[src/rtl/decoder.sv]
// rtl/decoder.sv - two-stage SECDED Hamming(16,11) decoder with saturating error counters
module decoder #(
    parameter int CNT_W = 8
) (
    input  logic             clk,
    input  logic             rst_n,
    input  logic             en,
    input  logic             req,
    input  logic [15:0]      data_in,
    input  logic             cnt_clr,
    output logic             ack,
    output logic [7:0]       data_out,
    output logic             err_corr,
    output logic             err_uncorr,
    output logic [3:0]       syndrome,
    output logic [CNT_W-1:0] corr_cnt,
    output logic [CNT_W-1:0] uncorr_cnt
);

    // Stage 1 registers: captured codeword with its syndrome and overall parity
    logic        s1_valid_q;
    logic [15:0] s1_cw_q;
    logic [3:0]  s1_syn_q;
    logic        s1_par_q;

    // Stage 2 registers drive the outputs directly
    logic        ack_q;
    logic [7:0]  data_q;
    logic        err_corr_q;
    logic        err_uncorr_q;
    logic [3:0]  syn_q;

    logic [CNT_W-1:0] corr_cnt_q,   corr_cnt_d;
    logic [CNT_W-1:0] uncorr_cnt_q, uncorr_cnt_d;

    logic        accept;
    logic [3:0]  syn_d;
    logic        par_d;

    logic [15:0] cw_fix;
    logic [10:0] d_fix;
    logic        flip;
    logic        dbl_err;
    logic        high_set;
    logic [7:0]  data_d;
    logic        err_corr_d;
    logic        err_uncorr_d;

    assign accept = en & req;

    // Syndrome is the XOR of the indices of all set bits in positions 1..15
    always_comb begin
        syn_d = 4'h0;
        par_d = ^data_in;
        for (int i = 1; i < 16; i++) begin
            if (data_in[i]) begin
                syn_d = syn_d ^ 4'(i);
            end
        end
    end

    // Stage 1: capture codeword on acceptance; valid drops when nothing is accepted
    always_ff @(posedge clk or negedge rst_n) begin
        if (!rst_n) begin
            s1_valid_q <= 1'b0;
            s1_cw_q    <= 16'h0000;
            s1_syn_q   <= 4'h0;
            s1_par_q   <= 1'b0;
        end else begin
            s1_valid_q <= accept;
            if (accept) begin
                s1_cw_q  <= data_in;
                s1_syn_q <= syn_d;
                s1_par_q <= par_d;
            end
        end
    end

    // Correction and classification of the stage-1 beat
    always_comb begin
        flip         = (s1_syn_q != 4'h0) && s1_par_q;
        dbl_err      = (s1_syn_q != 4'h0) && !s1_par_q;
        cw_fix       = s1_cw_q;
        if (flip) begin
            cw_fix = s1_cw_q ^ (16'h0001 << s1_syn_q);
        end
        d_fix        = {cw_fix[15:9], cw_fix[7:5], cw_fix[3]};
        high_set     = (d_fix[10:8] != 3'b000);
        data_d       = d_fix[7:0];
        err_uncorr_d = dbl_err || high_set;
        err_corr_d   = s1_par_q && !high_set;
    end

    // Stage 2: register results; flags and syndrome are zero outside ack, data holds
    always_ff @(posedge clk or negedge rst_n) begin
        if (!rst_n) begin
            ack_q        <= 1'b0;
            data_q       <= 8'h00;
            err_corr_q   <= 1'b0;
            err_uncorr_q <= 1'b0;
            syn_q        <= 4'h0;
        end else begin
            ack_q <= s1_valid_q;
            if (s1_valid_q) begin
                data_q       <= data_d;
                err_corr_q   <= err_corr_d;
                err_uncorr_q <= err_uncorr_d;
                syn_q        <= s1_syn_q;
            end else begin
                err_corr_q   <= 1'b0;
                err_uncorr_q <= 1'b0;
                syn_q        <= 4'h0;
            end
        end
    end

    // Counter next-state: clear wins, otherwise saturating increment on flagged ack
    always_comb begin
        corr_cnt_d   = corr_cnt_q;
        uncorr_cnt_d = uncorr_cnt_q;
        if (cnt_clr) begin
            corr_cnt_d   = '0;
            uncorr_cnt_d = '0;
        end else begin
            if (ack_q && err_corr_q && (corr_cnt_q != {CNT_W{1'b1}})) begin
                corr_cnt_d = corr_cnt_q + 1'b1;
            end
            if (ack_q && err_uncorr_q && (uncorr_cnt_q != {CNT_W{1'b1}})) begin
                uncorr_cnt_d = uncorr_cnt_q + 1'b1;
            end
        end
    end

    // Counter registers
    always_ff @(posedge clk or negedge rst_n) begin
        if (!rst_n) begin
            corr_cnt_q   <= '0;
            uncorr_cnt_q <= '0;
        end else begin
            corr_cnt_q   <= corr_cnt_d;
            uncorr_cnt_q <= uncorr_cnt_d;
        end
    end

    assign ack        = ack_q;
    assign data_out   = data_q;
    assign err_corr   = err_corr_q;
    assign err_uncorr = err_uncorr_q;
    assign syndrome   = syn_q;
    assign corr_cnt   = corr_cnt_q;
    assign uncorr_cnt = uncorr_cnt_q;

endmodule

[config.mk]
export PLATFORM = asap7
export DESIGN_NAME = decoder
export DESIGN_NICKNAME = d
export VERILOG_FILES = /design/src/rtl/decoder.sv
export SDC_FILE = /design/constraint.sdc
export NUM_CORES = 1
export LEC_CHECK = 0
export BUFFER_PORTS_ARGS = -buffer_cell BUFx2_ASAP7_75t_R
export CORE_MARGIN = 1.5
export CORE_UTILIZATION = 49
export CORNER = WC
export DETAILED_ROUTE_END_ITERATION = 12
export PLACE_DENSITY_LB_ADDON = 0.3
export SYNTH_ARGS = -nofsm -noshare
export SYNTH_HDL_FRONTEND = slang
export SYNTH_SLANG_ARGS = --single-unit
[constraint.sdc]
# times in ps, capacitances in fF
create_clock -name clk -period 790 [get_ports clk]
set_clock_uncertainty 5 [all_clocks]
set_input_delay 79 -clock clk [delete_from_list [all_inputs] [get_ports clk]]
set_output_delay 79 -clock clk [all_outputs]
set_load 2 [all_outputs]
==> metrics.yaml, run 1 <==
grt_max_degree: 26
hold_path.class: "input port to async pin"
ys.flop_type: "DFFASRHQNx1"
power_density_nw_per_um2: 2830
finalNetCount: 383
internal-power_uw: 87.1
slew_headroom_pct: 40.7
tns_ps: 0
wl_m3_um: 311
core_um2: 77.0
yosys.area.top_type: "DFFASRHQNx1"
finalMaxSlewViolations: 0
cts_setup_buffers: 0
synth_top_area_share_pct: 46.2
drtPass1Iterations: 2
cts_tree: "built"
die_height_um: 12.0
final_common_cell: "BUFx2"
fmax_mhz: 2420
synth_compound_area_share_pct: 10.8
seq_power_share_pct: 44.1
total_power_uw: 133
synth-seq-area-share_pct: 46.2
finalHoldViolCount: 0
vias: 2489
critical_path_arrival_ps: 470
p_sw_uw: 45.4
switching_share_pct: 34.2
synth_cell_types: 31
htreeDepth: 2
status: "finished clean"
antenna_cells: 0
reg2reg_depth: 5
synthSimpleGateAreaFrac_pct: 20.1
rsz0062_at_grt: "false"
synth_fa_ha_area_share_pct: 0
routedLengthm2_um: 242
ff2ff_setup_slack_ps: 377
synth_cells: 265
num_rows: 32
post_cts_resized: 0
area_delta_synth_final_pct: 19.3
peakVddDrop_mv: 0.705
synthTopCellsByArea: "DFFASRHQNx1 46%, XNOR2x2 9.4%, XOR2x2 4.9%"
worstPathMaxFanout: 7
setup_violations: 0
path_class: "flop to flop"
final_cell_mix: "58 x BUFx2, 48 x DFFASRHQNx1, 48 x TIEHIx1, 43 x INVx1, 23 x XNOR2x2"
power_frac_comb_pct: 36.0
drt-total-wl_um: 637
io_buffers: 51
async_reset_ff_share_pct: 100
die_x_um: 12.0
m4WireLength_um: 63
place_congestion: 0.506
drc: 0
p_leak_nw: 439
grt_usage_pct: 5.77
cts_made_buffers: 5
clock_sinks: 48
syn_area_per_cell_um2: 0.149
hpwlAfterDp_um: 521
via_per_inst: 5.84
layout-drive-gt1-share_pct: 34.5
grt.overflow.total: 0
drv_cap: 0
start_util_pct: 51.2
grt_pass1_vias: 2279
routedWlPerCell_um: 1.50
synth_seq_cells: 48
cts_buffer_depth: 2
fin_crit_sh_pct: 52.3
synth_comb_area_leader: "simple AND/OR/NAND/NOR gates"
cp-end-kind: "flop"
ctsHoldBuffers: 0
drtIter0Drc: 50
synth_xor_area_share_pct: 16.0
root_buffer: "BUFx2"
clkPwrFrac_pct: 19.9
cp.required_ps: 847
final_util_pct: 61.1
clk_latency_ps: 84
crit_path_start_kind: "flop"
grt_pass1_wl_mm: 1.06
clk_pin_slew_worst_paths_ps: 63
fin_crit_ps: 413
ys_warn_count: 1
die-area_um2: 143
synth_area_um2: 39.4
io_pins: 52
ant_nets: 0
tightest_slew_ps: 190
[Yosys cell counts, types with 4 or more instances]
library cell and n:
DFFASRHQNx1 48, INVx1 43, XNOR2x2 23, AO21x1 17, NAND2x1 16, AND3x1 14, NOR2x1 14, OA21x2 12
XOR2x2 12, OR3x1 11, AND2x2 9, BUFx2 7, OR5x1 6, OR2x2 4, XNOR2x1 4
[power by group through the flow]
| stage | clock, mW | combinational [mW] | sequential (mW) |
|---|---|---|---|
| after floorplan | 0 | 0.0433 | 0.0562 |
| after global placement | 0 | 0.0478 | 0.0599 |
| after detailed placement | 0 | 0.0482 | 0.0600 |
| after CTS | 0.0268 | 0.0483 | 0.0586 |
| after global routing | 0.0279 | 0.0505 | 0.0594 |
| final | 0.0264 | 0.0479 | 0.0586 |
[worst paths after layout]
path / to / startpoint
min in group clk: s1_cw_q[10] / data_in[10]
worst min-delay path: corr_cnt[7] / rst_n
worst max register to register: corr_cnt[6] / corr_cnt[0]
worst max-delay path: corr_cnt[6] / corr_cnt[0]
worst min register to register: corr_cnt[7] / corr_cnt[7]
max in group asynchronous: s1_cw_q[3] / rst_n
[worst max-delay path, cell delays in order, from the launching register on]
cell         delay, ps
DFFASRHQNx1        132
OR5x1               93
OAI21x1             52
NOR3x1              51
XNOR2x1             26
AND2x4              33
[layer usage]
metal	vias to the layer above	global-route usage [%]	share of wire, %
M1	984	-	-
M2	1357	12.1	38
M3	128	11.7	49
M4	20	2.72	9.9
M5	0	1.77	3.0
M6	0	0	0
M7	-	0	0
[layout make-up]
class / count / area (µm²)
inverters: 44 / 1.94
tie cells: 48 / 2.10
well taps: 64 / 1.87
fillers: 441 / 29.9
clock buffers: 7 / 0.642
repair buffers: 52 / 3.79
multi-input cells: 163 / 18.5
flip-flops and latches: 48 / 18.2
[stage by stage]
step | setup WS [ps] | instance area, µm² | std cells | hold slack (ps)
final | 377 | 47.0 | 426 | 2.32
after detailed placement | 373 | 46.4 | 419 | 89.2
after global placement | 380 | 46.4 | 419 | 87.0
after global routing | 363 | 47.0 | 426 | 1.46
after floorplan | 397 | 41.5 | 312 | 45.8
after CTS | 377 | 47.0 | 426 | 3.86
[flip-flops by register name, indices dropped and copies added (netlist names)]
signal,cells
err_corr,1
uncorr_cnt,8
ack,1
data_out,8
s1_valid_q,1
syndrome,4
corr_cnt,8
err_uncorr,1
s1_cw_q,11
s1_syn_q,4
s1_par_q,1
[kinds of logic (layout without fill, tap and decap cells)]
| group | count (synthesis) | count (layout) |
|---|---|---|
| AOI/OAI and AO/OA | 40 | 40 |
| buffers and inverters | 53 | 103 |
| DFF | 48 | 48 |
| xor gates and xnor gates | 39 | 39 |
| and+or+nand+nor | 84 | 84 |
| other | 1 | 48 |
No activity file was read; power rests on OpenSTA's default activity.
==> run 2, diff against run 1 <==
- ABC_AREA: not set -> 1
- clock period: 790 -> 427 ps (I/O delays scaled with it)
==> run 2 against run 1 <==
Against the previous run:
- synthesized cell count increased by 17%
- sequential share of layout area shrank 5.5 points
- hold slack better by 3.3 ps
- non-clock buffer count rose by 30
- critical endpoint is now uncorr_cnt[5]
- highest routed layer unchanged
==> metrics.yaml, run 2 <==
status: "finished clean"
grt_max_degree: 38  # +46%
die_x_um: 12.6  # +4.9%
num_rows: 34  # +6.3%
start_util_pct: 51.3  # +0.13 points
final_common_cell: "BUFx2"
routedLengthm2_um: 268  # +11%
die-area_um2: 158  # +10%
fin_crit_ps: 397  # -15.9 ps
cts_made_buffers: 5  # unchanged
clock_sinks: 48  # unchanged
ys_warn_count: 1  # unchanged
async_reset_ff_share_pct: 100  # unchanged
total_power_uw: 284  # +110%
peakVddDrop_mv: 2.40  # +240%
largest_reg_flops: 11  # unchanged
power_density_nw_per_um2: 5180  # +83%
crit_path_start_kind: "flop"
use_m2_pct: 12.1  # -0.013 points
cts_setup_buffers: 0  # unchanged
clk_pin_slew_worst_paths_ps: 67  # +4 ps
syn_area_per_cell_um2: 0.144  # -2.9%
m3_usage_pct: 12.2  # +0.45 points
die_height_um: 12.6  # +4.9%
io_pins: 52  # unchanged
tns_ps: 0  # unchanged
cts_buffer_depth: 2  # unchanged
layout-drive-gt1-share_pct: 34.9  # +0.33 points
hpwlAfterDp_um: 573  # +10%
setup_violations: 0  # unchanged
yosys.area.top_type: "DFFASRHQNx1"
area_delta_synth_final_pct: 22.3
path_class: "flop to flop"
fmax_mhz: 2520  # +4.0%
synth_top_area_share_pct: 40.6  # -5.5 points
drc: 0  # unchanged
finalHoldViolCount: 0  # unchanged
via_per_inst: 5.56  # -4.9%
grt_pass1_wl_mm: 1.22  # +15%
m4WireLength_um: 54  # -14%
synth_cell_types: 28  # -9.7%
final_cells: 504  # +18%
worstPathMaxFanout: 7  # unchanged
drtIter0Drc: 44  # -12%
final_util_pct: 62.8  # +1.7 points
finalNetCount: 456  # +19%
fin_crit_sh_pct: 93.0  # +41 points
drt-total-wl_um: 728  # +14%
synthTopCellsByArea: "DFFASRHQNx1 41%, XOR2x2 11%, NOR2x1 8.6%"
io_buffers: 51  # unchanged
htreeDepth: 2  # unchanged
grt.overflow.total: 0  # unchanged
synth_cells: 310  # +17%
critical_path_arrival_ps: 452  # -18 ps
cp-end-kind: "flop"
synth-seq-area-share_pct: 40.6  # -5.5 points
grtUsagem4_pct: 1.74  # -0.98 points
slew_headroom_pct: 36.7  # -4.0 points
ys.flop_type: "DFFASRHQNx1"
antenna_cells: 0  # unchanged
hold_path.class: "input port to flop"
grt_usage_pct: 5.69  # -0.081 points
place_congestion: 0.497  # -1.8%
drtPass1Iterations: 2  # unchanged
routedWlPerCell_um: 1.44  # -3.4%
dp.cells: 475  # +13%
p_leak_nw: 522  # +19%
wl_m3_um: 388  # +25%
cp.required_ps: 482  # -365 ps
ant_nets: 0  # unchanged
rsz0062_at_grt: "false"
core_um2: 87.2  # +13%
holdWs_ps: 5.59  # +3.27 ps
grt_pass1_vias: 2653  # +16%
drv_cap: 0  # unchanged
largest-register: "s1_cw_q"
ys_top_cells_by_count: "48 x DFFASRHQNx1, 44 x NOR2x1, 43 x INVx1"
synth.most_common_cell: "DFFASRHQNx1"
root_buffer: "BUFx2"
cts_tree: "built"
clk_latency_ps: 84  # about the same
top_usage_layer: "M3"
vias: 2800  # +12%
tightest_slew_ps: 202  # +12.8 ps
synth_seq_cells: 48  # unchanged
finalMaxSlewViolations: 0  # unchanged
final_cell_mix: "86 x BUFx2, 48 x DFFASRHQNx1, 48 x TIEHIx1, 44 x NOR2x1, 43 x INVx1"
fill_cells: 470  # +6.6%
synth_area_um2: 44.8  # +14%
[run 2: cells by family after synthesis]
| group | count (synthesis) | synth area share, % |
|---|---|---|
| xor gates and xnor gates | 42 | 15.1 |
| AOI/OAI and AO/OA | 61 | 14.6 |
| other | 1 | 0.0977 |
| buffers and inverters | 60 | 7.19 |
| and+or+nand+nor | 98 | 22.4 |
| DFF | 48 | 40.6 |
[run 2: path summary, 6_finish.rpt]
check | from | end | slack, ps | depth (start not counted)
worst min register to register | uncorr_cnt[7] | uncorr_cnt[7] | 89 | 1
worst min-delay path | cnt_clr | uncorr_cnt[4] | 6 | 2
max in group asynchronous | rst_n | s1_cw_q[6] | 326 | 4
worst max-delay path | uncorr_cnt[1] | uncorr_cnt[5] | 30 | 6
worst max register to register | uncorr_cnt[1] | uncorr_cnt[5] | 30 | 6
min in group asynchronous | rst_n | corr_cnt[7] | 17 | 4
[run 2: metal layers]
metal | vias to the layer above | part of all wire (%)
M7 | - | 0
M6 | 0 | 0
M1 | 1155 | -
M4 | 22 | 7.4
M3 | 93 | 53
M2 | 1530 | 37
M5 | 0 | 2.2
[run 2: final cells by class]
cell class / instances / area, µm² / share of cell area (%)
Tap cell: 68 / 1.98 / 3.62
Clock buffer: 8 / 0.948 / 1.73
Sequential cell: 48 / 18.2 / 33.2
Multi-Input combinational cell: 201 / 23.3 / 42.6
Tie cell: 48 / 2.10 / 3.83
Timing Repair Buffer: 82 / 5.99 / 10.9
Inverter: 49 / 2.25 / 4.10
[run 2: critical path: stages (launching register included)]
cell and delay (ps):
DFFASRHQNx1 133, NOR2x2 47, NAND3x2 35, NOR3x1 32, AOI21x1 67, NAND2x1 29, AOI21x1 20
[run 2: timing repair]
action                                 4_1_cts  5_1_grt
setup endpoints to repair                    0        0
hold buffers                                17        4
gates resized for setup                      0        0
endpoints found under the hold margin       22        4
[run 2: power breakdown]
part | internal [mW] | switching, mW | leakage (nW)
clock | 0.0310 | 0.0322 | 16.5
sequential | 0.0941 | 0.0116 | 101
combinational | 0.0556 | 0.0588 | 404
total | 0.181 | 0.103 | 522
[run 2: metrics by stage]
step                      worst slack, ps  area, µm²
final                                29.8       54.8
after CTS                            28.8       54.5
after global placement               41.0       52.3
after detailed placement             32.3       52.3
after floorplan                      56.4       46.8
after global routing                 15.0       54.8
==> run 3, diff against run 2 <==
- ABC_AREA: 1 -> not set
- CORE_MARGIN: 1.5 -> not set
- SLEW_MARGIN: not set -> 20
==> run 3 against run 2 <==
Against the previous run:
- global-route usage increased by 1.6 points
- fmax grew 2.0%
- critical endpoint is now corr_cnt[6]
- clock-buffer cell count unchanged
- die area is 24% lower
- cell count down 8.7%
- sequential share of layout area is 3.5 points higher
- cell area is 9.6% lower
- flip-flop and latch count unchanged
- critical path type unchanged
==> metrics.yaml, run 3 (synthesis results as in run 1) <==
status: "finished clean"
final_cells: 460  # -8.7%
grt_pass1_vias: 2538  # -4.3%
place_congestion: 0.518  # +4.3%
critPathSlowestCell: "DFFASRHQNx1"
grt_pass1_wl_mm: 1.15  # -5.6%
drtIter0Drc: 30  # -32%
io_pins: 52  # unchanged
grt_usage_pct: 7.24  # +1.6 points
crit_family: "simple AND/OR/NAND/NOR gates"
critical_path_arrival_ps: 447  # -5 ps
core_um2: 77.0  # -12%
largest-register: "s1_cw_q"
cp.required_ps: 484  # +3 ps
tns_ps: 0  # unchanged
ant_nets: 0  # unchanged
drtPass1Iterations: 2  # unchanged
total_power_uw: 251  # -11%
hpwlAfterDp_um: 533  # -6.9%
drc: 0  # unchanged
grt_max_degree: 26  # -32%
finalNetCount: 416  # -8.8%
cp-end-kind: "flop"
path_buf_inv: 0  # unchanged
finalHoldViolCount: 0  # unchanged
fin_crit_sh_pct: 91.2  # -1.8 points
hp-start: "cnt_clr"
layout-drive-gt1-share_pct: 40.2  # +5.3 points
io_buffers: 51  # unchanged
start_util_pct: 51.2  # -0.13 points
final_common_cell: "BUFx2"
crit_path_start_kind: "flop"
fill_cells: 433  # -7.9%
clk_pin_slew_worst_paths_ps: 60  # -6 ps
crit_chain: "OR5x1, OAI21x1, NOR3x1, XNOR2x1, AND2x4"
largest_reg_flops: 11  # unchanged
htreeDepth: 2  # unchanged
reg2reg_to: "corr_cnt[6]"
grt.overflow.total: 0  # unchanged
r2r-start: "corr_cnt[4]"
tightest_slew_ps: 152  # -50.1 ps
dp.cells: 434  # -8.6%
die-area_um2: 120  # -24%
clk_latency_ps: 82  # -2 ps
die_x_um: 11.0  # -13%
hold_path.class: "input port to flop"
routedWlPerCell_um: 1.47  # +2.0%
p_leak_nw: 480  # -8.0%
cts_setup_buffers: 0  # unchanged
num_rows: 32  # -5.9%
power_density_nw_per_um2: 5070  # -2.1%
vias: 2622  # -6.4%
ff2ff_setup_slack_ps: 37  # +8 ps
setup_violations: 0  # unchanged
die_height_um: 11.0  # -13%
timing.final.ws_setup_ps: 37.5  # +7.72 ps
path_class: "flop to flop"
slew_headroom_pct: 52.4  # +16 points
antenna_cells: 0  # unchanged
peakVddDrop_mv: 1.78  # -26%
clock_sinks: 48  # unchanged
finalMaxSlewViolations: 0  # unchanged
fin_crit_ps: 390  # -7.72 ps
cts_made_buffers: 5  # unchanged
drt-total-wl_um: 678  # -6.9%
reg2reg_depth: 5  # -1
min_path_cells: 3  # +1
worstPathMaxFanout: 6  # -1
post-place-ws_ps: 38.7  # +6.40 ps
area_delta_synth_final_pct: 25.6
cts_buffer_depth: 2  # unchanged
root_buffer: "BUFx2"
slowest_delay_ps: 103  # -30 ps
min_to: "corr_cnt[7]"
rsz0062_at_grt: "false"
drv_cap: 0  # unchanged
cts_tree: "built"
final_cell_mix: "91 x BUFx2, 48 x DFFASRHQNx1, 48 x TIEHIx1, 43 x INVx1, 23 x XNOR2x2"
fmax_mhz: 2570  # +2.0%
via_per_inst: 5.70  # +2.6%
## run 3: cell types whose count changed in the layout (fill, tap and decap cells not counted), moves of 7 or more
cell     delta
OAI21x1    -19
XNOR2x2    +14
XOR2x2     -19
AOI21x1    -16
OA21x2     +12
NOR2x1     -30
OR3x1      +11
AND3x1     +11
NAND2x1     -7
## run 3: tightest hold or removal path, cell delays in order
cell and delay (ps):
BUFx2 19, BUFx2 43, AOI21x1 19
## run 3: routing by layer
metal | routed length, µm | GRT usage (%) | share of wire [%] | vias to the layer above
M4 | 62 | 2.97 | 9.1 | 20
M3 | 364 | 15.7 | 54 | 133
M5 | 15 | 1.68 | 2.2 | 0
M7 | 0 | 0 | 0 | -
M6 | 0 | 0 | 0 | 0
M1 | - | - | - | 1051
M2 | 236 | 14.7 | 35 | 1418
## run 3: area by class of cell
| cell class | instances | area, µm² | share of cell area [%] |
|---|---|---|---|
| Clock buffer | 8 | 0.685 | 1.38 |
| Inverter | 44 | 1.94 | 3.92 |
| Multi-Input combinational cell | 163 | 18.5 | 37.4 |
| Timing Repair Buffer | 85 | 6.24 | 12.6 |
| Sequential cell | 48 | 18.2 | 36.7 |
| Tap cell | 64 | 1.87 | 3.77 |
| Tie cell | 48 | 2.10 | 4.24 |
## run 3: report_power, final
part / leakage [nW] / internal, mW / switching (mW)
Sequential: 104 / 0.0927 / 0.0120
Clock: 9.90 / 0.0191 / 0.0303
Combinational: 366 / 0.0529 / 0.0437
## run 3: what timing repair did
action,4_1_cts,5_1_grt
resized for setup,0,0
hold buffers,14,4
endpoints found under the hold margin,40,13
## run 3: how the worst max path moves through the flow
stage / start / endpoint / slack, ps / cells past startpoint
after floorplan: corr_cnt[0] / corr_cnt[4] / 34 / 5
after global placement: corr_cnt[4] / corr_cnt[6] / 48 / 5
after detailed placement: corr_cnt[4] / corr_cnt[6] / 39 / 5
after CTS: corr_cnt[4] / corr_cnt[6] / 35 / 5
after global routing: ack / corr_cnt[4] / 25 / 5
final: corr_cnt[4] / corr_cnt[6] / 37 / 5
## run 3: stage by stage
step	hold WS (ps)	utilization, %	instance area (µm²)
final	4.72	64.3	49.5
after global routing	2.05	64.3	49.5
after CTS	0.147	64.0	49.2
after detailed placement	74.2	61.7	47.5
after global placement	74.4	61.7	47.5
after floorplan	9.45	-	41.5
